File: config.mk
export PLATFORM = ihp-sg13g2
export DESIGN_NAME = alu_wb_queue
export DESIGN_NICKNAME = d
export VERILOG_FILES = /design/src/rtl/isa_pkg.sv /design/src/rtl/alu_wb_queue.sv
export SDC_FILE = /design/constraint.sdc
export NUM_CORES = 1
export LEC_CHECK = 0
export ABC_AREA = 1
export BUFFER_PORTS_ARGS = -buffer_cell sg13g2_buf_2
export CAP_MARGIN = 10
export CORE_ASPECT_RATIO = 1.4
export CORE_UTILIZATION = 52
export DETAILED_ROUTE_END_ITERATION = 10
export PLACE_DENSITY = 0.83
export SLEW_MARGIN = 20
export SYNTH_ARGS = -nofsm -noshare
export SYNTH_HDL_FRONTEND = slang
export SYNTH_SLANG_ARGS = --single-unit
File: constraint.sdc
create_clock -name CLK -period 1 [get_ports CLK]
set_clock_uncertainty 0.05 [all_clocks]
set_input_delay 0.1 -clock CLK [delete_from_list [all_inputs] [get_ports CLK]]
set_output_delay 0.1 -clock CLK [all_outputs]
set_load 0.03 [all_outputs]
File: src/rtl/isa_pkg.sv
// -----------------------------------------------------------------------------
// isa_pkg
// Shared ISA-level types for the execute/write-back datapath.
//   word_t    : 32-bit architectural data word
//   regbits_t : 5-bit register-file index (x0..x31)
// -----------------------------------------------------------------------------
package isa_pkg;

  typedef logic [31:0] word_t;
  typedef logic [4:0]  regbits_t;

endpackage : isa_pkg

File: src/rtl/alu_wb_queue.sv
// -----------------------------------------------------------------------------
// alu_wb_queue
// Small FIFO between the ALU and the register-file write port. ALU results
// are queued with their destination index and overflow flag. The head entry is
// presented to the register file, and writes to x0 or of overflowing results
// are suppressed. A sticky overflow exception records the destination of the
// first overflowing result.
//
// Parameters
//   DEPTH       : queue entries, power of two in 2..16
// Ports
//   CLK         : clock, rising edge
//   nRST        : asynchronous active-low reset
//   in_valid    : ALU result present          in_ready  : queue not full
//   in_rd       : destination index           in_result : result value
//   in_overflow : result overflowed           flush     : discard all entries
//   wb_valid    : head entry present          wb_ready  : register file accepts head
//   wb_rd       : head destination index      wb_data   : head result
//   wb_wen      : register write enable for the head entry
//   ovf_flag    : sticky overflow exception   ovf_rd    : rd of first overflow
//   ovf_clear   : clears ovf_flag             count     : occupied entries
// -----------------------------------------------------------------------------
module alu_wb_queue
  import isa_pkg::*;
#(
  parameter int DEPTH = 4
) (
  input  logic                   CLK,
  input  logic                   nRST,
  input  logic                   in_valid,
  output logic                   in_ready,
  input  regbits_t               in_rd,
  input  word_t                  in_result,
  input  logic                   in_overflow,
  input  logic                   flush,
  output logic                   wb_valid,
  input  logic                   wb_ready,
  output regbits_t               wb_rd,
  output word_t                  wb_data,
  output logic                   wb_wen,
  output logic                   ovf_flag,
  output regbits_t               ovf_rd,
  input  logic                   ovf_clear,
  output logic [$clog2(DEPTH):0] count
);

  localparam int PW = $clog2(DEPTH);
  localparam int CW = PW + 1;
  localparam logic [CW-1:0] FULL = CW'(DEPTH);

  typedef struct packed {
    regbits_t rd;
    word_t    result;
    logic     overflow;
  } entry_t;

  entry_t          mem [DEPTH];
  logic [PW-1:0]   wr_ptr_q, wr_ptr_d;
  logic [PW-1:0]   rd_ptr_q, rd_ptr_d;
  logic [CW-1:0]   count_q,  count_d;
  logic            ovf_flag_q, ovf_flag_d;
  regbits_t        ovf_rd_q,   ovf_rd_d;

  logic   enq, deq;
  entry_t head;

  // Fullness depends only on the stored count, so a full queue refuses input
  // even in a cycle where the head is leaving.
  assign in_ready = (count_q < FULL);
  assign wb_valid = (count_q != '0);
  assign head     = mem[rd_ptr_q];

  // Flush overrides any same-cycle transfer in either direction.
  assign enq = in_valid & in_ready & ~flush;
  assign deq = wb_valid & wb_ready & ~flush;

  assign wb_rd    = head.rd;
  assign wb_data  = head.result;
  assign wb_wen   = wb_valid & (head.rd != '0) & ~head.overflow;
  assign ovf_flag = ovf_flag_q;
  assign ovf_rd   = ovf_rd_q;
  assign count    = count_q;

  always_comb begin
    // NOTE: every signal assigned here gets a default first so no latch is inferred.
    wr_ptr_d   = wr_ptr_q;
    rd_ptr_d   = rd_ptr_q;
    count_d    = count_q;
    ovf_flag_d = ovf_flag_q;
    ovf_rd_d   = ovf_rd_q;

    if (flush) begin
      wr_ptr_d = '0;
      rd_ptr_d = '0;
      count_d  = '0;
    end else begin
      // Pointers are exactly PW bits wide, so the increment wraps modulo DEPTH.
      if (enq) wr_ptr_d = wr_ptr_q + PW'(1);
      if (deq) rd_ptr_d = rd_ptr_q + PW'(1);
      case ({enq, deq})
        2'b10:   count_d = count_q + CW'(1);
        2'b01:   count_d = count_q - CW'(1);
        default: count_d = count_q;
      endcase
    end

    // An overflowing enqueue in the same cycle as ovf_clear wins and
    // recaptures ovf_rd; otherwise the first overflow is kept.
    if (enq && in_overflow && (!ovf_flag_q || ovf_clear)) begin
      ovf_flag_d = 1'b1;
      ovf_rd_d   = in_rd;
    end else if (ovf_clear) begin
      ovf_flag_d = 1'b0;
    end
  end

  always_ff @(posedge CLK or negedge nRST) begin
    // NOTE: state registers use non-blocking assignments so all of them update together at the edge.
    if (!nRST) begin
      wr_ptr_q   <= '0;
      rd_ptr_q   <= '0;
      count_q    <= '0;
      ovf_flag_q <= 1'b0;
      ovf_rd_q   <= '0;
    end else begin
      wr_ptr_q   <= wr_ptr_d;
      rd_ptr_q   <= rd_ptr_d;
      count_q    <= count_d;
      ovf_flag_q <= ovf_flag_d;
      ovf_rd_q   <= ovf_rd_d;
    end
  end

  // NOTE: entry storage has no reset; count gates every read, so stale data is never visible.
  always_ff @(posedge CLK) begin
    if (enq) mem[wr_ptr_q] <= '{rd: in_rd, result: in_result, overflow: in_overflow};
  end

endmodule : alu_wb_queue

# Word level (Yosys, flattened, before mapping)
# Memory sizes are Yosys's and may differ from the RTL's.
# Index checks and enable logic that the tools add are counted.
# word_totals
register_bits	13
mem_bits_rw	152
input_bits	44
out_inout_bits	49
wordCells	41
n_memories	1
# mem_list
name	words	word_bits	read_ports	rd_clocked_by_memory_dff	wr	line	text
mem	4	38	1	0	1	alu_wb_queue.sv:57	entry_t mem [DEPTH];
# classes
add_sub_neg	4
n_lt_le_gt_ge	1
n_eq_ne	2
mux	10
bitwise_logic	8
reduce_logical	10
# op_table
cell	count
$mux W2	4
$and A1 B1 Y1	6
$pmux W3 S2	1
$reduce_bool A2 Y1	3
$reduce_bool A3 Y1	2
$reduce_bool A5 Y1	1
$add A2 B1 Y2 const B	2
$mux W1	4
$add A3 B1 Y3 const B	1
$lt A3 B3 Y1 const B	1
$mux W3	1
$sub A3 B1 Y3 const B	1
$eq A2 B1 Y1 const B	1
$eq A2 B2 Y1 const B	1
$logic_and A1 B1 Y1	2
$not A1 Y1	2
$logic_not A1 Y1	1
$logic_or A1 B1 Y1	1

# Logic depth before layout (Yosys ltp)
# Gate-level depths: netlist of the first run.
# depth
ltp_word	6
mapped_depth	9
ltp_nobuf	9

# Worst setup path before layout of the first run
# OpenSTA, ideal clock, no wires.
# synth_timing
path_kind	register to output
from	reg rd_ptr_q[0]
to	out wb_wen
t_arrival_ps	1040
t_required_ps	850
setup_slack_ps	-190
stages_incl_launch_ff	7
path_cell_list	dfrbpq_1 -> buf_4 -> buf_2 -> a21oi_1 -> a22oi_1 -> nor3_1 -> nor2b_1
# synth_between
elab_chain_len	4
elab_cells_between_ends	5
cone_classes	bitwise (3); reduce/logical (1); memory (1)
# synth_lines
element	line	text
start: declaration	alu_wb_queue.sv:59	logic [PW-1:0] rd_ptr_q, rd_ptr_d;
start signal: assignment	alu_wb_queue.sv:127	rd_ptr_q <= rd_ptr_d;
$mem_v2 Z4 W38	n/a	
via wb_rd[2]	alu_wb_queue.sv:38	output regbits_t wb_rd,
$reduce_bool A5 Y1	alu_wb_queue.sv:79	assign wb_wen = wb_valid & (head.rd != '0) & ~head.overflow;
$and A1 B1 Y1 (2 in a row)	alu_wb_queue.sv:79	
end: declaration	alu_wb_queue.sv:40	output logic wb_wen,
# The timed path passes the listed nets, and every way through them passes these cells.

# Worst setup path in the final report of the first run
# layout_timing
from	reg rd_ptr_q[0]
to	out wb_wen
# layout_between
elab_chain_len	4
elab_cells_between_ends	5
cone_classes	bitwise (3); reduce/logical (1); memory (1)
# layout_lines
element	line
$mem_v2 Z4 W38 (*)	n/a
$reduce_bool A5 Y1	alu_wb_queue.sv:79
$and A1 B1 Y1	alu_wb_queue.sv:79
$and A1 B1 Y1 (*)	alu_wb_queue.sv:79
# Mark *: on every way between the ends. The rest lies on a longest branch, timed or not.

==> results.py, run 1 <==
metrics = {
    "clock_network": {
        "clk_pin_slew_ns": 0.03,
        "insertion_delay_ns": 0.37,
        "cts_root_buf": "buf_8",
        "htree_levels": 5,
        "cts_sinks": 165,
        "numCtsBuffers": 49,
        "cts_buffer_depth": 3,
        "cts_tree": "built",
    },
    "floorplanning": {
        "rows": 50,
        "die_x_um": 174,
        "io_pins": 93,
        "coreArea_um2": 26100,
        "nWellTaps": 0,
        "die-area_um2": 39800,
        "dieHeight_um": 229,
        "start_util_pct": 53.6,
    },
    "yosys": {
        "yosys.area.top_type": "dfrbpq_1",
        "yosys_warnings": 1,
        "synth_top_area_share_pct": 57.7,
        "syn_area_um2": 14000,
        "ys_seq_area_share_pct": 57.7,
        "yosys-top-cells-area": "dfrbpq_1 (58%), nand2_1 (13%), o21ai_1 (11%)",
        "yosys_register_bits": 165,
        "synth.distinct_cells": 24,
        "syn_area_per_cell_um2": 16.6,
        "synthCells": 842,
    },
    "layout": {
        "post-route-util_pct": 85.7,
        "diodes": 0,
        "area_growth_syn_to_layout_pct": 59.9,
        "nets": 1327,
        "fin_cells": 1286,
        "drive_gt1_share_pct": 31.2,
    },
    "timing": {
        "rsz0062_at_grt": "yes",
        "setup-violations-final": 203,
        "fmaxAchievable_ghz": 0.641,
        "fin_ws_ns": -0.559,
        "whs_ns": 0.0104,
        "drv_fanout": 1,
        "fin_crit_ns": 1.56,
        "slew_violations": 0,
        "worstMarginPinSlew_ns": 0.215,
        "hold_violations": 0,
        "max_slew_margin_pct": 91.4,
        "min_period_over_period_pct": 156,
    },
    "drt": {
        "first_iter_violations": 1028,
        "wl_metal3_um": 16300,
        "wl_metal4_um": 6070,
        "routed_wl_um": 45200,
        "ant_nets": 0,
        "viasPerCell": 6.71,
        "firstDrtPassIters": 5,
        "drc_errors": 0,
        "wl_metal2_um": 22800,
        "wl_per_cell_um": 35.2,
        "dr_total_vias": 8635,
    },
    "power_and_ir_drop": {
        "clockPowerShare_pct": 23.7,
        "p_int_w": 0.0214,
        "leakagePower_nw": 520,
        "ir_worst_vdd_mv": 30.9,
        "combinationalPowerShare_pct": 30.9,
        "seqPwrFrac_pct": 45.4,
        "p_sw_share_pct": 29.5,
        "p_sw_w": 0.00899,
        "powerDensity_nw_per_um2": 1360,
    },
    "worst_setup_path": {
        "cpMaxStageDelayCell": "dfrbpq_2",
        "crit_chain": "buf_8, a21oi_2, o21ai_1, nand2_2, nand3_1, nor3_2, nor2b_2, buf_4",
        "worstPathArrival_ns": 1.41,
        "cp_slowest_stage_delay_ns": 0.23,
        "endpoint_kind": "output pin",
        "worstSetupPathType": "reg -> out",
        "start_kind": "register",
        "worstPathMaxFanout": 8,
        "required_ns": 0.85,
    },
    "place": {
        "dp.final_hpwl_um": 19900,
        "gp_congestion": 0.530,
        "port_buffers": 92,
        "dp_cells": 1152,
        "place_ws_ns": -0.152,
    },
    "min_path": {
        "hp-class": "in -> reg",
    },
    "global_route": {
        "grt_first_pass_wirelength_um": 55300,
        "grt_max_degree": 17,
        "antenna_found_initial": 0,
        "gr-total-overflow": 0,
        "grt_pass1_vias": 7744,
        "grt.total_usage_pct": 12.2,
    },
    "run_status": {
        "status": "complete, but fails checks",
        "failed_checks": "max-fanout violations, negative setup slack",
    },
    "job": {
        "cap_violations": 0,
    },
}
==> cell type report <==
| type | instances | area [µm²] |
|---|---|---|
| multi-input combinational | 554 | 5100 |
| clock buffer | 49 | 1500 |
| tie | 152 | 1100 |
| inverter | 59 | 359 |
| fill | 687 | 3730 |
| sequential | 165 | 8090 |
| timing repair buffer | 302 | 6210 |
| clock inverter | 5 | 27.2 |
==> registers in the layout, indices dropped and copies added, names as in the netlist <==
name      count
mem         152
ovf_rd        5
count         3
rd_ptr_q      2
wr_ptr_q      2
ovf_flag      1
==> timing repair <==
| action | in CTS | in global routing |
|---|---|---|
| setup buffers | 30 | 33 |
| endpoints found under the setup margin | 160 | 206 |
| hold buffers | 42 | 0 |
| resized for setup | 219 | 187 |
| pin swaps | 39 | 46 |
| endpoints found under the hold margin | 165 | 0 |
==> placed cells by master (no fill, tap or decap), types with 5 or more instances in the layout <==
| master | Yosys | routed |
|---|---|---|
| a21oi_1 | 75 | 44 |
| a21oi_2 | 2 | 33 |
| a22oi_1 | 35 | 35 |
| buf_1 | 11 | 28 |
| buf_16 | 0 | 82 |
| buf_2 | 20 | 103 |
| buf_4 | 12 | 10 |
| buf_8 | 20 | 86 |
| dfrbpq_1 | 165 | 160 |
| dfrbpq_2 | 0 | 5 |
| dlygate4sd3_1 | 0 | 42 |
| inv_1 | 57 | 55 |
| inv_2 | 1 | 5 |
| nand2_1 | 242 | 185 |
| nand2_2 | 2 | 59 |
| nand3_1 | 13 | 13 |
| nor2_2 | 3 | 6 |
| o21ai_1 | 169 | 169 |
| tiehi | 1 | 152 |
==> path summary, 6_finish.rpt <==
kind                                   from           to  slack, ns  cells after the start
worst min register to register    mem[2][9]    mem[2][9]       0.24                      2
worst max-delay path            rd_ptr_q[0]       wb_wen      -0.56                      8
worst max register to register     count[2]   mem[0][27]      -0.47                      9
min in group asynchronous              nRST  rd_ptr_q[0]       0.30                      2
worst min-delay path                  flush     count[0]       0.01                      5
max in group asynchronous              nRST  wr_ptr_q[1]       0.39                      3
==> power by group through the flow <==
stage | combinational [W] | sequential (W) | clock [W]
floorplan | 0.00414 | 0.0132 | 0
global placement | 0.00614 | 0.0134 | 0
detailed placement | 0.00633 | 0.0134 | 0
CTS | 0.00753 | 0.0134 | 0.00694
global route | 0.00999 | 0.0139 | 0.00744
finish | 0.00941 | 0.0138 | 0.00720
==> worst max-delay path, delay by kind of cell, from the launching register on <==
kind | cells | cell delay [ns]
AOI/OAI and AO/OA | 2 | 0.17
buffers and inverters | 2 | 0.21
DFF | 1 | 0.23
and+or+nand+nor | 4 | 0.41
==> metal layers <==
layer	global-route usage, %	part of all wire, %
Metal5	0	0.084
Metal4	1.84	13
Metal3	15.5	36
Metal2	34.0	51
==> synth_stat cells (all sizes together) <==
| cell type | n |
|---|---|
| nand2 | 244 |
| o21ai | 169 |
| dfrbpq | 165 |
| a21oi | 77 |
| buf | 63 |
| inv | 59 |
| a22oi | 35 |
| nand3 | 13 |
| nor2 | 6 |
| nor3 | 4 |
| nor2b | 3 |
| and3 | 1 |
| nand2b | 1 |
| tiehi | 1 |
| xnor2 | 1 |
==> cells by family (layout without fill, tap and decap cells) <==
| family | after synthesis | after routing | synth area share [%] |
|---|---|---|---|
| AND/OR/NAND/NOR | 272 | 272 | 14.6 |
| AO/OA/AOI/OAI | 281 | 281 | 18.7 |
| other | 1 | 152 | 0.0518 |
| flip-flops | 165 | 165 | 57.7 |
| buffers and inverters | 122 | 415 | 8.82 |
| XOR/XNOR | 1 | 1 | 0.104 |
==> metrics by stage <==
step	power [W]	setup TNS (ns)	cell area (µm²)
floorplan	0.0174	-10.37	15400
global placement	0.0195	-4.48	16500
detailed placement	0.0198	-7.68	16500
CTS	0.0279	-34.29	21000
global route	0.0314	-79.32	22400
finish	0.0304	-68.04	22400
Power figures use the tool's default switching activity.
==> run 2: changes to the inputs <==
--- a/config.mk
+++ b/config.mk
@@ -6,7 +6,7 @@
 export NUM_CORES = 1
 export LEC_CHECK = 0
 export ABC_AREA = 1
-export BUFFER_PORTS_ARGS = -buffer_cell sg13g2_buf_2
+export BUFFER_PORTS_ARGS = -buffer_cell sg13g2_buf_1
 export CAP_MARGIN = 10
 export CORE_ASPECT_RATIO = 1.4
 export CORE_UTILIZATION = 52
==> run 2 against run 1 <==
Final area rose by 0.29%. Hold slack improved by 0.026 ns. Highest routed layer unchanged. Sequential cell count did not move. Sequential power barely moved. Wire length fell by 2.1%. The flow still finishes with violations (max-fanout violations, negative setup slack). Worst setup slack improved by 0.091 ns. Maximum frequency rose by 6.2%. Utilization rose by 0.25 points. First-iteration DRC count fell by 26%. Die area did not move.
==> results.py, run 2 (same netlist as run 1, synthesis figures left out) <==
metrics = {
    "power_and_ir_drop": {
        "p_int_w": 0.0217,
        "ir_worst_vdd_mv": 23.5,
        "seqPwrFrac_pct": 45.1,
        "p_sw_share_pct": 29.3,
        "p_sw_w": 0.00899,
        "clockPowerShare_pct": 23.4,
        "powerDensity_nw_per_um2": 1360,
        "leakagePower_nw": 513,
        "combinationalPowerShare_pct": 31.5,
    },
    "global_route": {
        "grt_max_degree": 17,
        "grt_first_pass_wirelength_um": 53300,
        "grt.total_usage_pct": 11.7,
        "grt_pass1_vias": 7567,
        "gr-total-overflow": 0,
        "antenna_found_initial": 0,
    },
    "drt": {
        "routed_wl_um": 44300,
        "wl_per_cell_um": 34.4,
        "viasPerCell": 6.56,
        "ant_nets": 0,
        "firstDrtPassIters": 5,
        "dr_total_vias": 8444,
        "drc_errors": 0,
        "first_iter_violations": 759,
    },
    "floorplanning": {
        "start_util_pct": 53.6,
        "io_pins": 93,
        "die-area_um2": 39800,
        "nWellTaps": 0,
        "rows": 50,
        "dieHeight_um": 229,
        "coreArea_um2": 26100,
        "die_x_um": 174,
    },
    "place": {
        "dp.final_hpwl_um": 20200,
        "port_buffers": 92,
        "dp_cells": 1156,
        "place_ws_ns": -0.190,
        "gp_congestion": 0.531,
        "placed_area_um2": 16400,
    },
    "worst_setup_path": {
        "worstPathArrival_ns": 1.32,
        "worstPathMaxFanout": 7,
        "rr_startpoint": "count[2]",
        "r2r_end": "mem[1][14]",
        "r2r_cells": 9,
        "required_ns": 0.85,
        "start_kind": "register",
        "critPathCapture": "wb_wen",
        "worstSetupPathType": "reg -> out",
        "endpoint_kind": "output pin",
        "worstSetupStartpoint": "rd_ptr_q[0]",
        "r2r_slack_ns": -0.32,
    },
    "layout": {
        "diodes": 0,
        "final_cell_mix": "nand2_1 (174), o21ai_1 (169), dfrbpq_1 (160), tiehi (152), buf_8 (104)",
        "area_growth_syn_to_layout_pct": 60.4,
        "fin_cells": 1287,
        "n_fill_cell": 700,
        "multi_input_area_um2": 5180,
        "nets": 1328,
        "top_register": "mem",
        "final_common_cell": "nand2_1",
        "fin_area_um2": 22500,
        "drive_gt1_share_pct": 29.2,
        "largest_reg_flops": 152,
        "regArea_um2": 8090,
    },
    "run_status": {
        "status": "complete, but fails checks",
        "failed_checks": "max-fanout violations, negative setup slack",
    },
    "timing": {
        "min_period_over_period_pct": 147,
        "slew_violations": 0,
        "rsz0062_at_grt": "yes",
        "drv_fanout": 1,
        "setup-violations-final": 203,
        "hold_violations": 0,
        "fmaxAchievable_ghz": 0.681,
        "fin_ws_ns": -0.468,
        "worstMarginPinSlew_ns": 0.206,
        "max_slew_margin_pct": 91.8,
        "fin_crit_ns": 1.47,
    },
    "clock_network": {
        "numCtsBuffers": 49,
        "cts_sinks": 165,
        "insertion_delay_ns": 0.37,
        "cts_buffer_depth": 3,
        "clk_pin_slew_ns": 0.03,
        "cts_tree": "built",
        "cts_root_buf": "buf_8",
        "htree_levels": 5,
    },
    "min_path": {
        "min_from": "flush",
        "hp-class": "in -> reg",
    },
    "job": {
        "cap_violations": 0,
    },
}
## run 2: changes by cell type in the layout (fill, tap and decap cells not counted), sizes merged
cell,previous run,this run
buf,309,310
## run 2: worst max-delay path: stages (launching register included)
cell	delay, ns
dfrbpq_2	0.21
buf_8	0.10
buf_16	0.08
a21oi_1	0.09
a22oi_1	0.15
nor3_2	0.16
nor2b_2	0.07
buf_8	0.09
## run 2: area by class of cell
cell class	count	area share, %
flip-flops and latches	165	36.0
repair buffers	303	27.6
multi-input cells	554	23.1
clock buffers	49	6.70
tie cells	152	4.91
inverters	59	1.61
clock inverters	5	0.121
## run 2: power groups by stage
stage | sequential (W) | combinational [W] | clock (W)
floorplan | 0.0132 | 0.00414 | 0
global placement | 0.0134 | 0.00582 | 0
detailed placement | 0.0134 | 0.00602 | 0
CTS | 0.0135 | 0.00783 | 0.00696
global route | 0.0140 | 0.0102 | 0.00743
finish | 0.0138 | 0.00964 | 0.00719
## run 2: metal layers
layer   share of wire, %  track usage, %  wire [µm]
Metal5             0.081               0         36
Metal4                12           0.832       5470
Metal3                36            15.2      15800
Metal2                52            33.5      22900
## run 2: stage by stage
step / util (%) / hold slack (ns) / TNS [ns] / total power [W]
2_1_floorplan: - / 0.109 / -10.37 / 0.0174
3_3_place_gp: 62.8 / 0.210 / -7.74 / 0.0192
3_5_place_dp: 62.8 / 0.224 / -11.10 / 0.0194
4_1_cts: 79.8 / 0.0121 / -31.74 / 0.0283
5_1_grt: 86.0 / 0.0288 / -61.78 / 0.0316
6_report: 86.0 / 0.0360 / -50.75 / 0.0306
## run 2: worst min path at each step
stage / to / slack, ns / cells past startpoint
finish: count[0] / 0.04 / 5
global route: count[0] / 0.03 / 5
CTS: count[0] / 0.01 / 5
detailed placement: ovf_flag / 0.22 / 2
global placement: ovf_flag / 0.21 / 2
floorplan: rd_ptr_q[0] / 0.11 / 1
## run 2: timing repair
| action | 4_1_cts | 5_1_grt |
|---|---|---|
| gates resized for setup | 276 | 183 |
| setup endpoints to repair | 186 | 205 |
| gates cloned | 0 | 0 |
| pin swaps | 38 | 54 |
| setup buffers | 22 | 31 |
| endpoints found under the hold margin | 165 | 0 |
| hold buffers | 42 | 0 |
==> run 3: changes to the inputs <==
--- a/config.mk
+++ b/config.mk
@@ -10,9 +10,11 @@
 export CAP_MARGIN = 10
 export CORE_ASPECT_RATIO = 1.4
 export CORE_UTILIZATION = 52
+export CTS_BUF_LIST = sg13g2_buf_8 sg13g2_buf_16
 export DETAILED_ROUTE_END_ITERATION = 10
 export PLACE_DENSITY = 0.83
 export SLEW_MARGIN = 20
 export SYNTH_ARGS = -nofsm -noshare
 export SYNTH_HDL_FRONTEND = slang
 export SYNTH_SLANG_ARGS = --single-unit
+export TNS_END_PERCENT = 5
==> constraint.sdc (replaced) <==
create_clock -name CLK -period 1 [get_ports CLK]
set_clock_uncertainty 0.05 [all_clocks]
set_input_delay 0.1 -clock CLK [delete_from_list [all_inputs] [get_ports CLK]]
set_output_delay 0.1 -clock CLK [all_outputs]
set_load 0.01 [all_outputs]
==> run 3 against run 2 <==
The flow still finishes with violations (max-fanout violations, negative setup slack). Worst setup slack improved by 0.048 ns. Critical path depth grew 1. Wire length decreased by 30%. Register-to-register slack improved by 0.18 ns. Hold slack better by 0.056 ns. Combinational power fell by 34%. Clock power is 3.3% lower.
==> results.py, run 3 (same netlist as run 1, synthesis figures left out) <==
metrics = {
    "run_status": {
        "status": "complete, but fails checks",
        "failed_checks": "max-fanout violations, negative setup slack",
    },
    "floorplanning": {
        "io_pins": 93,
        "coreArea_um2": 26100,
        "nWellTaps": 0,
        "dieHeight_um": 229,
        "start_util_pct": 53.6,
        "die_x_um": 174,
        "rows": 50,
        "die-area_um2": 39800,
    },
    "layout": {
        "drive_gt1_share_pct": 18.7,
        "diodes": 0,
        "area_growth_syn_to_layout_pct": 38.8,
        "fin_cells": 1273,
        "regArea_um2": 8090,
        "multi_input_area_um2": 4810,
        "n_fill_cell": 1053,
        "final_cell_mix": "nand2_1 (231), o21ai_1 (169), dfrbpq_1 (162), tiehi (152), buf_1 (102)",
        "final_common_cell": "nand2_1",
        "nets": 1314,
        "largest_reg_flops": 152,
        "top_register": "mem",
    },
    "clock_network": {
        "cts_sinks": 165,
        "insertion_delay_ns": 0.37,
        "numCtsBuffers": 49,
        "cts_root_buf": "buf_8",
        "clk_pin_slew_ns": 0.03,
        "cts_tree": "built",
        "htree_levels": 5,
        "cts_buffer_depth": 3,
    },
    "timing": {
        "worstMarginPinSlew_ns": 0.172,
        "min_period_over_period_pct": 142,
        "whs_ns": 0.0918,
        "fin_crit_ns": 1.42,
        "hold_violations": 0,
        "drv_fanout": 1,
        "fmaxAchievable_ghz": 0.704,
        "slew_violations": 0,
        "max_slew_margin_pct": 93.1,
        "setup-violations-final": 167,
        "fin_ws_ns": -0.420,
        "rsz0062_at_grt": "yes",
    },
    "job": {
        "cap_violations": 0,
    },
    "power_and_ir_drop": {
        "powerDensity_nw_per_um2": 1370,
        "ir_worst_vdd_mv": 19.9,
        "leakagePower_nw": 593,
        "p_total_w": 0.0267,
    },
    "worst_setup_path": {
        "required_ns": 0.85,
        "worstSetupPathType": "reg -> out",
        "worstPathMaxFanout": 7,
        "worstPathArrival_ns": 1.27,
        "r2r_slack_ns": -0.14,
        "endpoint_kind": "output pin",
        "start_kind": "register",
    },
    "drt": {
        "wl_per_cell_um": 24.2,
        "wl_metal2_um": 18000,
        "viasPerCell": 5.68,
        "wl_metal4_um": 1580,
        "firstDrtPassIters": 5,
        "drc_errors": 0,
        "wl_metal3_um": 11300,
        "first_iter_violations": 512,
        "ant_nets": 0,
        "dr_total_vias": 7233,
        "routed_wl_um": 30800,
    },
    "global_route": {
        "gr-total-overflow": 0,
        "grt.total_usage_pct": 10.4,
        "grt_pass1_vias": 7211,
        "antenna_found_initial": 0,
        "grt_max_degree": 17,
        "grt_first_pass_wirelength_um": 48200,
    },
    "place": {
        "gp_congestion": 0.499,
        "dp_cells": 1168,
        "dp.final_hpwl_um": 20700,
        "port_buffers": 92,
    },
    "min_path": {
        "hp-class": "in -> reg",
    },
}
run 3: cell types whose count changed in the layout (fill, tap and decap cells not counted), sizes merged:
cell / delta
dlygate4sd3: -1
buf: -13
run 3: through the flow:
stage	utilization [%]	setup TNS, ns	worst slack, ns	area, µm²
finish	74.4	-18.63	-0.420	19400
global route	74.4	-31.20	-0.499	19400
CTS	73.9	-18.78	-0.419	19300
detailed placement	63.3	-4.20	-0.119	16500
global placement	63.3	-2.69	-0.0891	16500
floorplan	-	-2.05	-0.0185	15100
run 3: path summary, 6_finish.rpt:
check | start | end | cells after the start
max reg2reg | count[2] | mem[0][35] | 7
max | rd_ptr_q[1] | wb_rd[2] | 8
min reg2reg | mem[2][29] | mem[2][29] | 2
min | in_valid | wr_ptr_q[0] | 5
min in group asynchronous | nRST | count[2] | 2
max in group asynchronous | nRST | ovf_rd[2] | 4
run 3: per-layer routing:
layer	global-route usage (%)	share of wire [%]	up-vias
Metal3	13.4	37	259
Metal4	0.312	5.1	4
Metal2	30.1	58	3325
Metal1	-	-	3645
Metal5	0	0.052	-
run 3: cell type report:
| cell class | count | area share [%] |
|---|---|---|
| inverters | 59 | 1.75 |
| multi-input cells | 554 | 24.7 |
| tie cells | 152 | 5.67 |
| flip-flops and latches | 165 | 41.6 |
| clock buffers | 49 | 7.74 |
| clock inverters | 5 | 0.140 |
| repair buffers | 289 | 18.4 |
run 3: repair_timing:
action / in CTS / in global routing
setup buffers: 8 / 3
gates resized for setup: 105 / 23
hold buffers: 41 / 0
cloned: 0 / 0
pin swaps: 9 / 9
endpoints found under the hold margin: 162 / 0
endpoints found under the setup margin: 168 / 201
run 3: critical path: stages, from the launching register on:
cell	delay (ns)
dfrbpq_2	0.21
buf_8	0.09
buf_8	0.08
buf_8	0.08
a21oi_2	0.03
a22oi_1	0.14
buf_1	0.12
buf_1	0.07
buf_2	0.08
run 3: power by group:
group / internal (W) / total, W / switching, W
Sequential: 0.0125 / 0.0134 / 0.000960
Clock: 0.00475 / 0.00695 / 0.00219
Combinational: 0.00297 / 0.00633 / 0.00335
